==> config.mk <==
export PLATFORM = asap7
export DESIGN_NAME = processor
export DESIGN_NICKNAME = d
export VERILOG_FILES = /design/src/rtl/processor.sv
export SDC_FILE = /design/constraint.sdc
export NUM_CORES = 2
export LEC_CHECK = 0
export ABC_AREA = 1
export BUFFER_PORTS_ARGS = -buffer_cell BUFx2_ASAP7_75t_R
export CAP_MARGIN = 20
export CORE_UTILIZATION = 57
export CORNER = TC
export DETAILED_ROUTE_END_ITERATION = 12
export HOLD_SLACK_MARGIN = 10.0
export PLACE_DENSITY = 0.82
export SLEW_MARGIN = 20
export SYNTH_ARGS = -nofsm -noshare
export SYNTH_HDL_FRONTEND = slang
export SYNTH_SLANG_ARGS = --single-unit
==> constraint.sdc <==
# times in ps, capacitances in fF
create_clock -name clk -period 8680 [get_ports clk]
set_input_delay 434 -clock clk [delete_from_list [all_inputs] [get_ports clk]]
set_output_delay 434 -clock clk [all_outputs]
set_load 2 [all_outputs]
==> src/rtl/processor.sv <==
// ---------------------------------------------------------------------------
// processor : 24-bit multi-cycle ASIP core (ROM, 16x24 regfile, data RAM,
//             multiply, iterative restoring divide, conditional branch)
// Revision  : 1.0 - initial release
// ---------------------------------------------------------------------------
`default_nettype none

module processor #(
  parameter int IMEM_DEPTH = 256,
  parameter int DMEM_DEPTH = 256,
  parameter int DIV_CYCLES = 24
) (
  input  logic        clk,
  input  logic        rst,
  input  logic [3:0]  btn,
  output logic [15:0] pc,
  output logic [23:0] inst,
  output logic [47:0] result,
  output logic [63:0] data,
  output logic        enable
);

  localparam int IAW = $clog2(IMEM_DEPTH);
  localparam int DAW = $clog2(DMEM_DEPTH);
  localparam int CW  = $clog2(DIV_CYCLES);

  localparam logic [3:0] c_OP_MULT  = 4'b0000;
  localparam logic [3:0] c_OP_MULTI = 4'b0001;
  localparam logic [3:0] c_OP_DIV   = 4'b0011;
  localparam logic [3:0] c_OP_ADD   = 4'b0100;
  localparam logic [3:0] c_OP_LDR   = 4'b0101;
  localparam logic [3:0] c_OP_STR   = 4'b0110;
  localparam logic [3:0] c_OP_BCND  = 4'b1000;
  localparam logic [3:0] c_OP_ADDI  = 4'b1111;

  localparam logic [23:0] c_NOP = 24'h700000;
  localparam logic [23:0] c_ROM [0:7] = '{
    24'hF66060, 24'h066600, 24'h166004, 24'h570001,
    24'h670001, 24'h311003, 24'h432100, 24'h806511
  };

  typedef enum logic [2:0] {
    S_FETCH  = 3'd0,
    S_DECODE = 3'd1,
    S_EXEC   = 3'd2,
    S_DIVW   = 3'd3,
    S_WB     = 3'd4
  } state_t;

  state_t       r_state;
  logic [15:0]  r_pc;
  logic [23:0]  r_inst;
  logic [47:0]  r_result;
  logic [63:0]  r_data;
  logic         r_enable;
  logic [23:0]  r_a;
  logic [23:0]  r_b;
  logic [23:0]  r_d;
  logic [47:0]  r_alu;
  logic         r_taken;
  logic [23:0]  r_div_rem;
  logic [23:0]  r_div_quo;
  logic [CW-1:0] r_div_cnt;
  logic [23:0]  r_regs [16];
  logic [23:0]  r_dmem [DMEM_DEPTH];

  logic [3:0]     w_op;
  logic [3:0]     w_rd;
  logic [3:0]     w_rn;
  logic [3:0]     w_rm;
  logic [23:0]    w_imm;
  logic [DAW-1:0] w_daddr;
  logic [IAW-1:0] w_iaddr;
  logic [23:0]    w_rom_word;
  logic [24:0]    w_div_shift;
  logic [25:0]    w_div_sub;
  logic           w_div_ok;
  logic [23:0]    w_rem_next;
  logic [23:0]    w_quo_next;
  logic           w_unused;

  assign w_op    = r_inst[23:20];
  assign w_rd    = r_inst[19:16];
  assign w_rn    = r_inst[15:12];
  assign w_rm    = r_inst[11:8];
  assign w_imm   = {12'd0, r_inst[11:0]};
  assign w_daddr = r_inst[DAW-1:0];
  assign w_iaddr = r_pc[IAW-1:0];
  assign w_rom_word = (w_iaddr < IAW'(8)) ? c_ROM[w_iaddr[2:0]] : c_NOP;

  // One restoring-division step; a zero divisor naturally yields all-ones.
  assign w_div_shift = {r_div_rem, r_div_quo[23]};
  assign w_div_sub   = {1'b0, w_div_shift} - {2'b00, r_b};
  assign w_div_ok    = ~w_div_sub[25];
  assign w_rem_next  = w_div_ok ? w_div_sub[23:0] : w_div_shift[23:0];
  assign w_quo_next  = {r_div_quo[22:0], w_div_ok};

  assign w_unused = ^btn[3:1];

  assign pc     = r_pc;
  assign inst   = r_inst;
  assign result = r_result;
  assign data   = r_data;
  assign enable = r_enable;

  always_ff @(posedge clk or posedge rst) begin
    if (rst) begin
      r_state   <= S_FETCH;
      r_pc      <= '0;
      r_inst    <= '0;
      r_result  <= '0;
      r_data    <= '0;
      r_enable  <= 1'b0;
      r_a       <= '0;
      r_b       <= '0;
      r_d       <= '0;
      r_alu     <= '0;
      r_taken   <= 1'b0;
      r_div_rem <= '0;
      r_div_quo <= '0;
      r_div_cnt <= '0;
      for (int i = 0; i < 16; i++)
        r_regs[i] <= (i == 1) ? 24'd30 : (i == 2) ? 24'd48 : 24'd0;
      for (int i = 0; i < DMEM_DEPTH; i++)
        r_dmem[i] <= (i == 1) ? 24'd15 : 24'd0;
    end else if (!btn[0]) begin
      r_enable <= 1'b0;
    end else begin
      r_enable <= 1'b0;
      case (r_state)
        S_FETCH: begin
          r_inst  <= w_rom_word;
          r_state <= S_DECODE;
        end
        S_DECODE: begin
          r_a     <= r_regs[w_rn];
          r_b     <= r_regs[w_rm];
          r_d     <= r_regs[w_rd];
          r_state <= S_EXEC;
        end
        S_EXEC: begin
          r_state <= S_WB;
          r_taken <= 1'b0;
          case (w_op)
            c_OP_MULT:  r_alu <= 48'(r_a) * 48'(r_b);
            c_OP_MULTI: r_alu <= 48'(r_a) * 48'(w_imm);
            c_OP_ADD:   r_alu <= {24'd0, r_a + r_b};
            c_OP_ADDI:  r_alu <= {24'd0, r_a + w_imm};
            c_OP_LDR:   r_alu <= {24'd0, r_dmem[w_daddr]};
            c_OP_STR:   r_alu <= {24'd0, r_d};
            c_OP_BCND: begin
              r_alu   <= {40'd0, r_inst[7:0]};
              r_taken <= (r_a != r_b);
            end
            c_OP_DIV: begin
              r_b       <= w_imm;
              r_div_rem <= '0;
              r_div_quo <= r_a;
              r_div_cnt <= CW'(DIV_CYCLES - 1);
              r_state   <= S_DIVW;
            end
            default:    r_alu <= r_result;
          endcase
        end
        S_DIVW: begin
          r_div_rem <= w_rem_next;
          r_div_quo <= w_quo_next;
          r_div_cnt <= r_div_cnt - CW'(1);
          if (r_div_cnt == '0) begin
            r_alu   <= {24'd0, w_quo_next};
            r_state <= S_WB;
          end
        end
        S_WB: begin
          case (w_op)
            c_OP_MULT, c_OP_MULTI, c_OP_DIV, c_OP_ADD, c_OP_LDR, c_OP_ADDI:
              r_regs[w_rd] <= r_alu[23:0];
            c_OP_STR:
              r_dmem[w_daddr] <= r_d;
            default: ;
          endcase
          r_pc     <= r_taken ? {8'd0, r_inst[7:0]} : r_pc + 16'd1;
          r_result <= r_alu;
          r_data   <= {r_pc, r_inst, r_alu[23:0]};
          r_enable <= 1'b1;
          r_taken  <= 1'b0;
          r_state  <= S_FETCH;
        end
        default: r_state <= S_FETCH;
      endcase
    end
  end

endmodule

`default_nettype wire

==> asap7_excerpts/config.mk <==
# Excerpt of asap7/config.mk
# The design's config.mk overrides what is set with ?=.
export DONT_USE_CELLS          = *x1p*_ASAP7* *xp*_ASAP7*
export DONT_USE_CELLS          += SDF* ICG*
export MIN_ROUTING_LAYER       ?= M2
export MIN_CLK_ROUTING_LAYER   ?= M4
export MAX_ROUTING_LAYER       ?= M7
==> asap7_excerpts/tech.lef <==
# Excerpt of asap7/lef/asap7_tech_1x_201209.lef
LAYER M2
  TYPE ROUTING ;
  DIRECTION HORIZONTAL ;
  WIDTH 0.018 ;
  PITCH 0.045 0.036 ;
END M2
LAYER M3
  TYPE ROUTING ;
  DIRECTION VERTICAL ;
  PITCH 0.036 ;
  WIDTH 0.018 ;
END M3
LAYER M4
  TYPE ROUTING ;
  DIRECTION HORIZONTAL ;
  PITCH 0.048 ;
  WIDTH 0.024 ;
END M4
LAYER M5
  TYPE ROUTING ;
  DIRECTION VERTICAL ;
  PITCH 0.048 ;
  WIDTH 0.024 ;
END M5
LAYER M6
  TYPE ROUTING ;
  DIRECTION HORIZONTAL ;
  PITCH 0.064 ;
  WIDTH 0.032 ;
END M6
LAYER M7
  TYPE ROUTING ;
  DIRECTION VERTICAL ;
  PITCH 0.064 ;
  WIDTH 0.032 ;
  TYPE ROUTING ;
  DIRECTION VERTICAL ;
END M7
# Excerpt of asap7/lef/asap7sc7p5t_28_R_1x_220121a.lef
SITE asap7sc7p5t
  CLASS CORE ;
  SIZE 0.054 BY 0.270 ;
END asap7sc7p5t
==> asap7_excerpts/setRC.tcl <==
# Excerpt of asap7/setRC.tcl
# kohm/um and fF/um, for estimates until the routed wires are extracted.
set_layer_rc -layer M2 -resistance 4.62311E-02 -capacitance 1.84542E-01
set_layer_rc -layer M3 -resistance 3.63251E-02 -capacitance 1.53955E-01
set_layer_rc -layer M4 -resistance 2.03083E-02 -capacitance 1.89434E-01
set_layer_rc -layer M5 -resistance 1.93005E-02 -capacitance 1.71593E-01
set_layer_rc -layer M6 -resistance 1.18619E-02 -capacitance 1.76146E-01
set_layer_rc -layer M7 -resistance 1.25311E-02 -capacitance 1.47030E-01
set_wire_rc -signal -resistance 3.23151E-02 -capacitance 1.73323E-01
set_wire_rc -clock -resistance 5.13971E-02 -capacitance 1.44549E-01
==> asap7_excerpts/cells.lib <==
/* An excerpt, not the whole library; the values are those that the flow read. Cells: for some kinds
   of gate, the type with the most total area after synthesis. It also covers part of the worst
   setup path after synthesis. Delay tables are given for some arcs of that path. The other tables
   are samples, cut to their first index points. Units and nominal conditions, the same in each
   file, are given once. Other cells, attributes and tables are omitted. */
/* asap7/lib/NLDM/asap7sc7p5t_AO_RVT_TT_nldm_211120.lib.gz */
library (asap7sc7p5t_AO_RVT_TT_nldm_211120) {
  delay_model : table_lookup;
  capacitive_load_unit (1,ff);
  leakage_power_unit : "1pW";
  time_unit : "1ps";
  voltage_unit : "1V";
  nom_temperature : 25;
  nom_voltage : 0.7;
  operating_conditions (PVT_0P7V_25C) {
    process : 1;
    temperature : 25;
    voltage : 0.7;
  }
  cell (AO21x1_ASAP7_75t_R) {
    area : 0.08748;
    leakage_power () {
      value : 121.333;
    }
    pin (Y) {
      direction : output;
      function : "(A1 * A2) + (B)";
      max_capacitance : 46.08;
    }
    pin (A1) {
      direction : input;
      capacitance : 0.556025;
    }
    pin (A2) {
      direction : input;
      capacitance : 0.57002;
    }
    pin (B) {
      direction : input;
      capacitance : 0.570737;
    }
  }
}
/* asap7/lib/NLDM/asap7sc7p5t_INVBUF_RVT_TT_nldm_220122.lib.gz */
library (asap7sc7p5t_INVBUF_RVT_TT_nldm_211120) {
  lu_table_template (delay_template_7x7_x1) {
    variable_1 : input_net_transition;
    variable_2 : total_output_net_capacitance;
  }
  cell (INVx1_ASAP7_75t_R) {
    area : 0.04374;
    leakage_power () {
      value : 51.1588;
    }
    pin (Y) {
      direction : output;
      function : "!A";
      max_capacitance : 46.08;
      timing () {
        related_pin : "A";
        timing_sense : negative_unate;
        timing_type : combinational;
        cell_rise (delay_template_7x7_x1) {
          index_1 ("5, 10, 20, 40, 80, 160, 320");
          index_2 ("0.72, 1.44, 2.88, 5.76, 11.52, 23.04, 46.08");
          values ( \
            "6.90715, 9.84125, 15.5755, 26.9756, 49.6911, 95.0852, 185.841", \
            "8.69936, 11.6159, 17.3129, 28.738, 51.4415, 96.774, 187.526", \
            "11.5932, 15.2686, 21.1646, 32.4575, 55.0418, 100.506, 191.151", \
            "15.6899, 20.6986, 28.2361, 39.9619, 62.513, 107.798, 198.791", \
            "21.0838, 28.1233, 38.7407, 54.3196, 77.9532, 123.03, 213.516", \
            "28.5652, 38.3047, 53.061, 74.7708, 106.1, 154.007, 243.749", \
            "38.8422, 52.0426, 72.259, 102.852, 146.785, 210.057, 305.864" \
          );
        }
      }
    }
    pin (A) {
      direction : input;
      capacitance : 0.619928;
    }
  }
}
/* asap7/lib/NLDM/asap7sc7p5t_SEQ_RVT_TT_nldm_220123.lib */
library (asap7sc7p5t_SEQ_RVT_TT_nldm_220123) {
  power_lut_template (passive_power_template_7x1) {
    variable_1 : input_transition_time;
  }
  cell (DFFASRHQNx1_ASAP7_75t_R) {
    area : 0.37908;
    leakage_power () {
      value : 288.555;
    }
    pin (QN) {
      direction : output;
      function : "IQN";
      max_capacitance : 46.08;
    }
    pin (CLK) {
      direction : input;
      capacitance : 0.462899;
      internal_power () {
        when : "(!D * !RESETN * !SETN * !QN)";
        rise_power (passive_power_template_7x1) {
          index_1 ("5, 10, 20");
          values ( \
            "0.267014, 0.264108, 0.259228" \
          );
        }
      }
    }
    pin (D) {
      direction : input;
      capacitance : 0.561679;
    }
    pin (RESETN) {
      direction : input;
      capacitance : 0.73979;
    }
    pin (SETN) {
      direction : input;
      capacitance : 1.07945;
    }
    ff (IQN,IQNN) {
      clear : "!SETN";
      clocked_on : "CLK";
      next_state : "!D";
      preset : "!RESETN";
    }
  }
}
/* asap7/lib/NLDM/asap7sc7p5t_SIMPLE_RVT_TT_nldm_211120.lib.gz */
library (asap7sc7p5t_SIMPLE_RVT_TT_nldm_211120) {
  lu_table_template (delay_template_7x7_x1) {
    variable_1 : input_net_transition;
    variable_2 : total_output_net_capacitance;
  }
  power_lut_template (power_template_7x7_x1) {
    variable_1 : input_transition_time;
    variable_2 : total_output_net_capacitance;
  }
  cell (FAx1_ASAP7_75t_R) {
    area : 0.20412;
    leakage_power () {
      value : 212.189;
    }
    pin (CON) {
      direction : output;
      function : "(!A * !B) + (!A * !CI) + (!B * !CI)";
      max_capacitance : 46.08;
    }
    pin (SN) {
      direction : output;
      function : "(A * B * !CI) + (A * !B * CI) + (!A * B * CI) + (!A * !B * !CI)";
      max_capacitance : 46.08;
      timing () {
        related_pin : "B";
        timing_sense : non_unate;
        timing_type : combinational;
        cell_fall (delay_template_7x7_x1) {
          index_1 ("5, 10, 20, 40, 80, 160, 320");
          index_2 ("0.72, 1.44, 2.88, 5.76, 11.52, 23.04, 46.08");
          values ( \
            "36.9205, 50.6579, 77.52, 131.066, 237.31, 449.432, 874.429", \
            "38.1933, 51.9429, 78.9884, 132.571, 238.872, 450.841, 876.014", \
            "41.1513, 55.1038, 82.0591, 135.794, 242.384, 454.345, 879.263", \
            "47.3629, 61.1132, 88.0844, 141.621, 248.016, 460.581, 885.519", \
            "58.2256, 73.4846, 101.631, 154.981, 261.204, 473.669, 898.669", \
            "73.1688, 91.3901, 123.849, 180.847, 286.859, 498.827, 925.256", \
            "93.7996, 116.304, 155.698, 223.472, 338.522, 551.384, 973.823" \
          );
        }
      }
    }
    pin (A) {
      direction : input;
      capacitance : 1.82696;
    }
    pin (B) {
      direction : input;
      capacitance : 1.99671;
    }
    pin (CI) {
      direction : input;
      capacitance : 1.49446;
    }
  }
  cell (NOR2x1_ASAP7_75t_R) {
    area : 0.08748;
    leakage_power () {
      value : 82.0628;
    }
    pin (Y) {
      direction : output;
      function : "(!A * !B)";
      max_capacitance : 46.08;
      internal_power () {
        related_pin : "B";
        rise_power (power_template_7x7_x1) {
          index_1 ("5, 10");
          index_2 ("0.72, 1.44");
          values ( \
            "0.228081, 0.232551", \
            "0.22085, 0.227728" \
          );
        }
      }
    }
    pin (A) {
      direction : input;
      capacitance : 1.00136;
    }
    pin (B) {
      direction : input;
      capacitance : 1.01718;
    }
  }
}
## After elaboration in Yosys (flattened, before gate mapping)

Memories as Yosys holds them, arrays and structs flattened.
Cells that the tools add are included.

- Register bits: 6858
- Bits in read-only memories: 192
- Output and inout port bits: 153
- Logic and storage cells: 383
- Memories: 1

- $add $sub $neg: 5
- Multipliers: 2
- Order comparisons: 8
- Equality and inequality tests: 15
- Multiplexer cells: 41
- Bitwise operators: 6
- Reduce and logical (&&, ||, !) cells: 19

Memories:

| name | words | bits a word | read ports | clocked after memory_dff | write ports | line | source |
|---|---|---|---|---|---|---|---|
| (name not given) | 8 | 24 | 1 | 0 | 0 | 89 | `assign w_rom_word = (w_iaddr < IAW'(8)) ? c_ROM[w_iaddr[2:0]] : c_NOP;` |

Operators by type and width:

| kind | count |
|---|---|
| bitwise mux 6144 bit | 1 |
| two-way mux 24 bit | 17 |
| bitwise mux 384 bit | 1 |
| case mux 48 bit (8 select lines) | 1 |
| binary-select mux 24 bit (select 4 bit) | 3 |
| binary-select mux 24 bit (select 8 bit) | 1 |
| demux 24 bit (select 8 bit) | 1 |
| case mux 24 bit (2 select lines) | 3 |
| demux 24 bit (select 4 bit) | 1 |
| case mux 48 bit (2 select lines) | 1 |
| multiplier 24 x 24 -> 48 bit | 1 |
| two-way mux 48 bit | 1 |
| multiplier 24 x 12 -> 36 bit | 1 |
| subtractor 25 x 24 -> 26 bit | 1 |
| adder 24 x 12 -> 24 bit | 1 |
| adder 24 bit | 1 |
| inequality test 24 bit | 1 |
| adder 16 x 1 -> 16 bit, second input constant | 1 |
| two-way mux 16 bit | 1 |
| >= comparator 5 bit, second input constant | 3 |
| inverter 4 -> 5 bit | 3 |
| equality test 4 x 3 -> 1 bit, second input constant | 3 |
| case mux 3 bit (4 select lines) | 1 |
| AND reduction 3 bit | 4 |
| 29 further kinds | 43 |

## Depth between registers and ports, before layout

- Word-level depth: 6
- Gate-level depth with buffers: 33
- Gate-level depth less buffers: 29

## Least setup slack after synthesis

OpenSTA, ideal clock, no wires.

- Path kind: register to register
- Start point: register r_a[3]
- End point: register r_alu[35]
- Arrival: 947.9 ps
- Path slack: 7705.0 ps
- Stages on the path, launching flop included: 29
- Clock period less this slack: 975.0 ps
- Cell sequence: DFFASRHQNx1 > BUFx2 > BUFx2 > BUFx2 > BUFx2 > NOR2x1 > FAx1 > INVx1 > FAx1 > INVx1 > FAx1 > XOR2x2 > XOR2x2 > FAx1 > INVx1 > FAx1 > XOR2x2 > INVx1 > NOR2x1 > AOI221x1 > NAND2x1 > AND2x2 > AO21x1 > AO21x1 > AOI21x1 > OAI21x1 > XNOR2x2 > OA21x2 > OAI22x1

- Cells in the longest elaborated chain, start to end: 3

RTL lines:

| what | line | source |
|---|---|---|
| from (decl) | 56 | `logic [23:0] r_a;` |
| from (signal assigned) | 136 | `r_a <= r_regs[w_rn];` |
| multiplier 24 x 12 -> 36 bit / multiplier 24 x 24 -> 48 bit (equally long branches) | 146, 145 |  |
| case mux 48 bit (8 select lines) * | 144 | `case (w_op)` |
| case mux 48 bit (2 select lines) * | 130 | `case (r_state)` |
| to (signal assigned) | 145 | `c_OP_MULT: r_alu <= 48'(r_a) * 48'(r_b);` |
| to (signal assigned) | 146 | `c_OP_MULTI: r_alu <= 48'(r_a) * 48'(w_imm);` |
| to (signal assigned) | 147 | `c_OP_ADD: r_alu <= {24'd0, r_a + r_b};` |
| to (decl) | 59 | `logic [47:0] r_alu;` |

Mark *: on every way between the ends. The rest lies on a longest branch, timed or not.
A chain may end at the register's enable or synchronous reset.

## Final worst setup path

- Start point: register r_a[5]
- End point: register r_alu[35]

Same word-level chain as after synthesis.

## Cells and area after synthesis, for the excerpt's cell types

Instances and area:

| library cell | count | total area (µm²) |
|---|---|---|
| DFFASRHQNx1 | 1252 | 474.608 |
| NOR2x1 | 1845 | 161.401 |
| FAx1 | 623 | 127.167 |
| AO21x1 | 1433 | 125.359 |
| INVx1 | 1926 | 84.243 |
| types not in the excerpt (40) | 3827 | 401.781 |
| total | 10906 | 1374.559 |

## Worst setup path after synthesis, arc by arc

OpenSTA, ideal clock, no wires.

- Path kind: register to register
- Clock arrival at the launching flip-flop: 0.0 ps

Arc by arc:

| library cell | arc | edge in and out | slew at the input (ps) | load (fF) | cell delay (ps) | output arrival (ps) |
|---|---|---|---|---|---|---|
| DFFASRHQNx1 | CLK->QN | rise->rise | 0.0 | 0.53 | 48.2 | 48.2 |
| BUFx2 | A->Y | rise->rise | 17.2 | 8.36 | 35.8 | 84.1 |
| BUFx2 | A->Y | rise->rise | 40.1 | 9.21 | 44.1 | 128.1 |
| BUFx2 | A->Y | rise->rise | 44.1 | 9.65 | 45.7 | 173.8 |
| BUFx2 | A->Y | rise->rise | 46.1 | 10.17 | 47.1 | 221.0 |
| NOR2x1 | B->Y | rise->fall | 48.3 | 2.00 | 23.7 | 244.6 |
| FAx1 | B->CON | fall->rise | 26.8 | 0.62 | 26.5 | 271.1 |
| FAx1 | CON->SN | rise->fall | 35.2 | 0.62 | 16.6 | 287.7 |
| INVx1 | A->Y | fall->rise | 26.1 | 2.00 | 19.4 | 307.1 |
| FAx1 | B->SN | rise->fall | 23.8 | 0.62 | 40.4 | 347.5 |
| INVx1 | A->Y | fall->rise | 25.2 | 2.00 | 19.1 | 366.6 |
| FAx1 | B->SN | rise->fall | 23.5 | 1.98 | 66.3 | 432.9 |
| (+7 left out) | n/a | n/a | n/a | n/a | n/a | n/a |
| INVx1 | A->Y | rise->fall | 18.3 | 1.01 | 11.0 | 691.1 |
| NOR2x1 | B->Y | fall->rise | 11.6 | 1.86 | 14.9 | 706.0 |
| AOI221x1 | B1->Y | rise->fall | 21.1 | 0.95 | 19.4 | 725.4 |
| NAND2x1 | A->Y | fall->rise | 28.4 | 2.59 | 26.5 | 751.9 |
| AND2x2 | B->Y | rise->rise | 32.6 | 0.56 | 25.1 | 777.0 |
| AO21x1 | A1->Y | rise->rise | 8.7 | 3.07 | 27.7 | 804.7 |
| AO21x1 | A1->Y | rise->rise | 30.7 | 2.36 | 28.9 | 833.6 |
| AOI21x1 | A2->Y | rise->fall | 25.0 | 2.41 | 17.3 | 850.9 |
| OAI21x1 | A2->Y | fall->rise | 22.3 | 2.87 | 23.4 | 874.3 |
| XNOR2x2 | B->Y | rise->fall | 33.4 | 0.55 | 38.6 | 912.9 |
| OA21x2 | A1->Y | fall->fall | 9.0 | 1.07 | 24.0 | 936.9 |
| OAI22x1 | A1->Y | fall->rise | 10.4 | 0.56 | 11.0 | 947.9 |

- Arrival: 947.9 ps
- Required time: 8652.9 ps
- Path slack: 7705.0 ps

==> key figures <==
Outcome
  – Status: finished, final reports clean

Placed design
  – Port Buf Inserts: 145
  – GP Congestion: 0.6393
  – Hpwl dp: 25040 um
  – Cells after DPL: 12180

Floorplanning
  – Die Wd: 51.11 um
  – Row count: 181
  – Ports: 159
  – Die area: 2612 um^2
  – Initial Util: 0.5736
  – Die extent in y: 51.11 um
  – Core box area: 2396 um^2

Yosys
  – Largest cells by area after synthesis: DFFASRHQNx1, NOR2x1, FAx1
  – Synth cell types: 45
  – Synth Instances: 10910
  – Syn avg cell area: 0.1260 um^2
  – Register area share after synthesis: 0.3453
  – Synthesized area: 1375 um^2
  – Post-synthesis register bit count: 1252
  – Ys flop type: DFFASRHQNx1
  – Async SR Flop Fraction: 1.000
  – Share of the synthesized area in the top cell type: 0.3453
  – Yosys top cell by area: DFFASRHQNx1
  – Yosys Warn Count: 1

Detailed routing
  – Routed wire length: 37340 um
  – Routed vias: 101900
  – Vias per std cell: 8.277
  – Routed WL per cell: 3.032 um
  – Drt first pass iters: 5
  – DRC violations left: 0
  – Initial drt markers: 3126
  – Remaining antenna violation count after routing: 0

CTS
  – TritonCTS clock tree: built
  – Cts hold-fix bufs: 0
  – Post-CTS Setup Bufs: 0
  – Reg clk slew, reported paths: 17 ps
  – Clock net sink count: 1252
  – Post-CTS Resized: 0
  – Root Buffer: BUFx16f
  – H-tree depth: 3
  – Cts bufs inserted: 71
  – CTS max path bufs: 3
  – Worst skew pair latency: 105 ps

STA
  – Final setup violating endpoints: 0
  – Setup TNS: 0 ps
  – Final Hold Fails: 0
  – Max transition margin: 0.09562
  – Fin crit share: 0.1328
  – Fmax: 867.4 MHz
  – Max Transition Viols Final: 0
  – RSZ-0062 raised after global routing: no
  – Tmin final: 1153 ps
  – Final Skew: 17.26 ps
  – Worst slew pin tran: 289.4 ps

Final layout
  – Area growth, synth to finish: 5.835%
  – Commonest cells after routing, fill and taps aside: INVx1, NOR2x1, AO21x1, DFFASRHQNx1, TIEHIx1
  – Non-filler cells, final: 12310
  – Nets: 12430
  – Most common cell after layout, fill and taps aside: INVx1
  – Layout cell share with drive strength beyond 1: 0.1546
  – ANT cells: 0

Global routing
  – Gr usage total: 0.1691
  – Global-route wire length before repair: 54870 um
  – Global route overflow: 0
  – Pin count of the biggest net entering global routing: 124
  – Vias in the first global route: 93010

Worst setup path
  – Worst path slowest cell: DFFASRHQNx1
  – CP Class: reg2reg
  – Crit path launch type: flip-flop
  – Critical path arrival: 1221 ps
  – Critical Path Max Stage Delay: 136 ps
  – Most common cell on crit path: FAx1
  – CP endpoint kind: flip-flop
  – Req. time, crit path: 8748 ps
  – CP max FO: 23

Job
  – Max_cap viols: 0

Worst hold path
  – Worst Hold Class: reg2reg
==> critical path, delay by kind of cell (launching register included) <==
kind / cells / cell delay, ps
AO/OA/AOI/OAI: 7 / 179
XOR/XNOR: 2 / 96
adder cells (fa/ha/maj): 6 / 345
buffers and inverters: 6 / 179
flip-flops: 1 / 136
AND/OR/NAND/NOR: 5 / 155
==> worst paths after layout <==
check | start | to | slack [ps] | cells past startpoint
max in group asynchronous | rst | r_regs[338]$_DFFE_PP1P_ | 7707 | 7
hold / removal | r_alu[24]$_DFFE_PP0P_ | r_alu[24]$_DFFE_PP0P_ | 58 | 1
setup / recovery | r_a[5]$_DFFE_PP0P_ | r_alu[35]$_DFFE_PP0P_ | 7527 | 26
hold reg to reg | r_alu[24]$_DFFE_PP0P_ | r_alu[24]$_DFFE_PP0P_ | 58 | 1
setup reg to reg | r_a[5]$_DFFE_PP0P_ | r_alu[35]$_DFFE_PP0P_ | 7527 | 26
min in group asynchronous | rst | r_dmem[6002]$_DFFE_PP0P_ | 342 | 2
==> synth_stat cells (all sizes together) (29+ instances only) <==
cell type	instances
INV	1937
NOR2	1848
AO21	1433
DFFASRHQN	1252
BUF	792
FA	623
NAND2	554
OA21	411
AND2	362
XOR2	315
AO22	260
AOI21	160
OAI21	151
AND3	123
OAI22	84
OR3	79
OA211	78
OR4	59
OA22	58
OR5	56
AO32	54
XNOR2	53
AOI22	31
OR2	30
AO221	29
==> registers in the layout (all words and copies together) (netlist names) <==
register / count
r_dmem: 768
r_regs: 192
r_alu: 48
result: 48
data: 33
r_a: 24
r_b: 24
r_d: 24
r_div_quo: 24
r_div_rem: 24
inst: 17
pc: 16
r_div_cnt: 5
r_state: 3
enable: 1
r_taken: 1
==> cells by family (layout without fill, tap and decap cells) <==
family                     after synthesis  after routing  share of synthesized area
other                                    2           1262                 0.00006364
adders and majority gates              625            625                    0.09271
buffers and inverters                 2729           2422                     0.1045
and+or+nand+nor                       3137           3137                     0.2024
xor gates and xnor gates               368            368                    0.04295
AOI/OAI and AO/OA                     2793           2793                     0.2121
DFF                                   1252           1252                     0.3453
==> area by class of cell <==
cell class,instances,area (um^2)
multi-input cells,6923,756.2
clock inverters,34,5.190
well taps,453,13.21
tie cells,1262,55.20
clock buffers,95,33.88
flip-flops and latches,1252,474.6
repair buffers,356,31.24
inverters,1937,85.21
fillers,11290,941.4
==> metal layers <==
metal / global-route usage / wire, um / vias to the layer above
M7: 0.0001476 / 3 / -
M6: 0.001286 / 132 / 2
M5: 0.03907 / 1437 / 70
M4: 0.07424 / 8283 / 1028
M3: 0.3424 / 18000 / 11360
M2: 0.3782 / 9481 / 56020
M1: - / - / 33430
==> per-stage QoR <==
stage                     setup WS, ps  hold WS, ps  cell area [um^2]  utilization
after global placement            7592        57.94              1414       0.5901
after floorplan                   3492        54.76              1430            -
after CTS                         7554        58.31              1453       0.6065
after detailed placement          7568        58.61              1414       0.5902
after global routing              7494        59.29              1455       0.6071
final                             7527        57.98              1455       0.6071
Power is left out: the tool's default activity adds up to more than one toggle a clock period on the data nets, which glitch-free logic cannot reach.
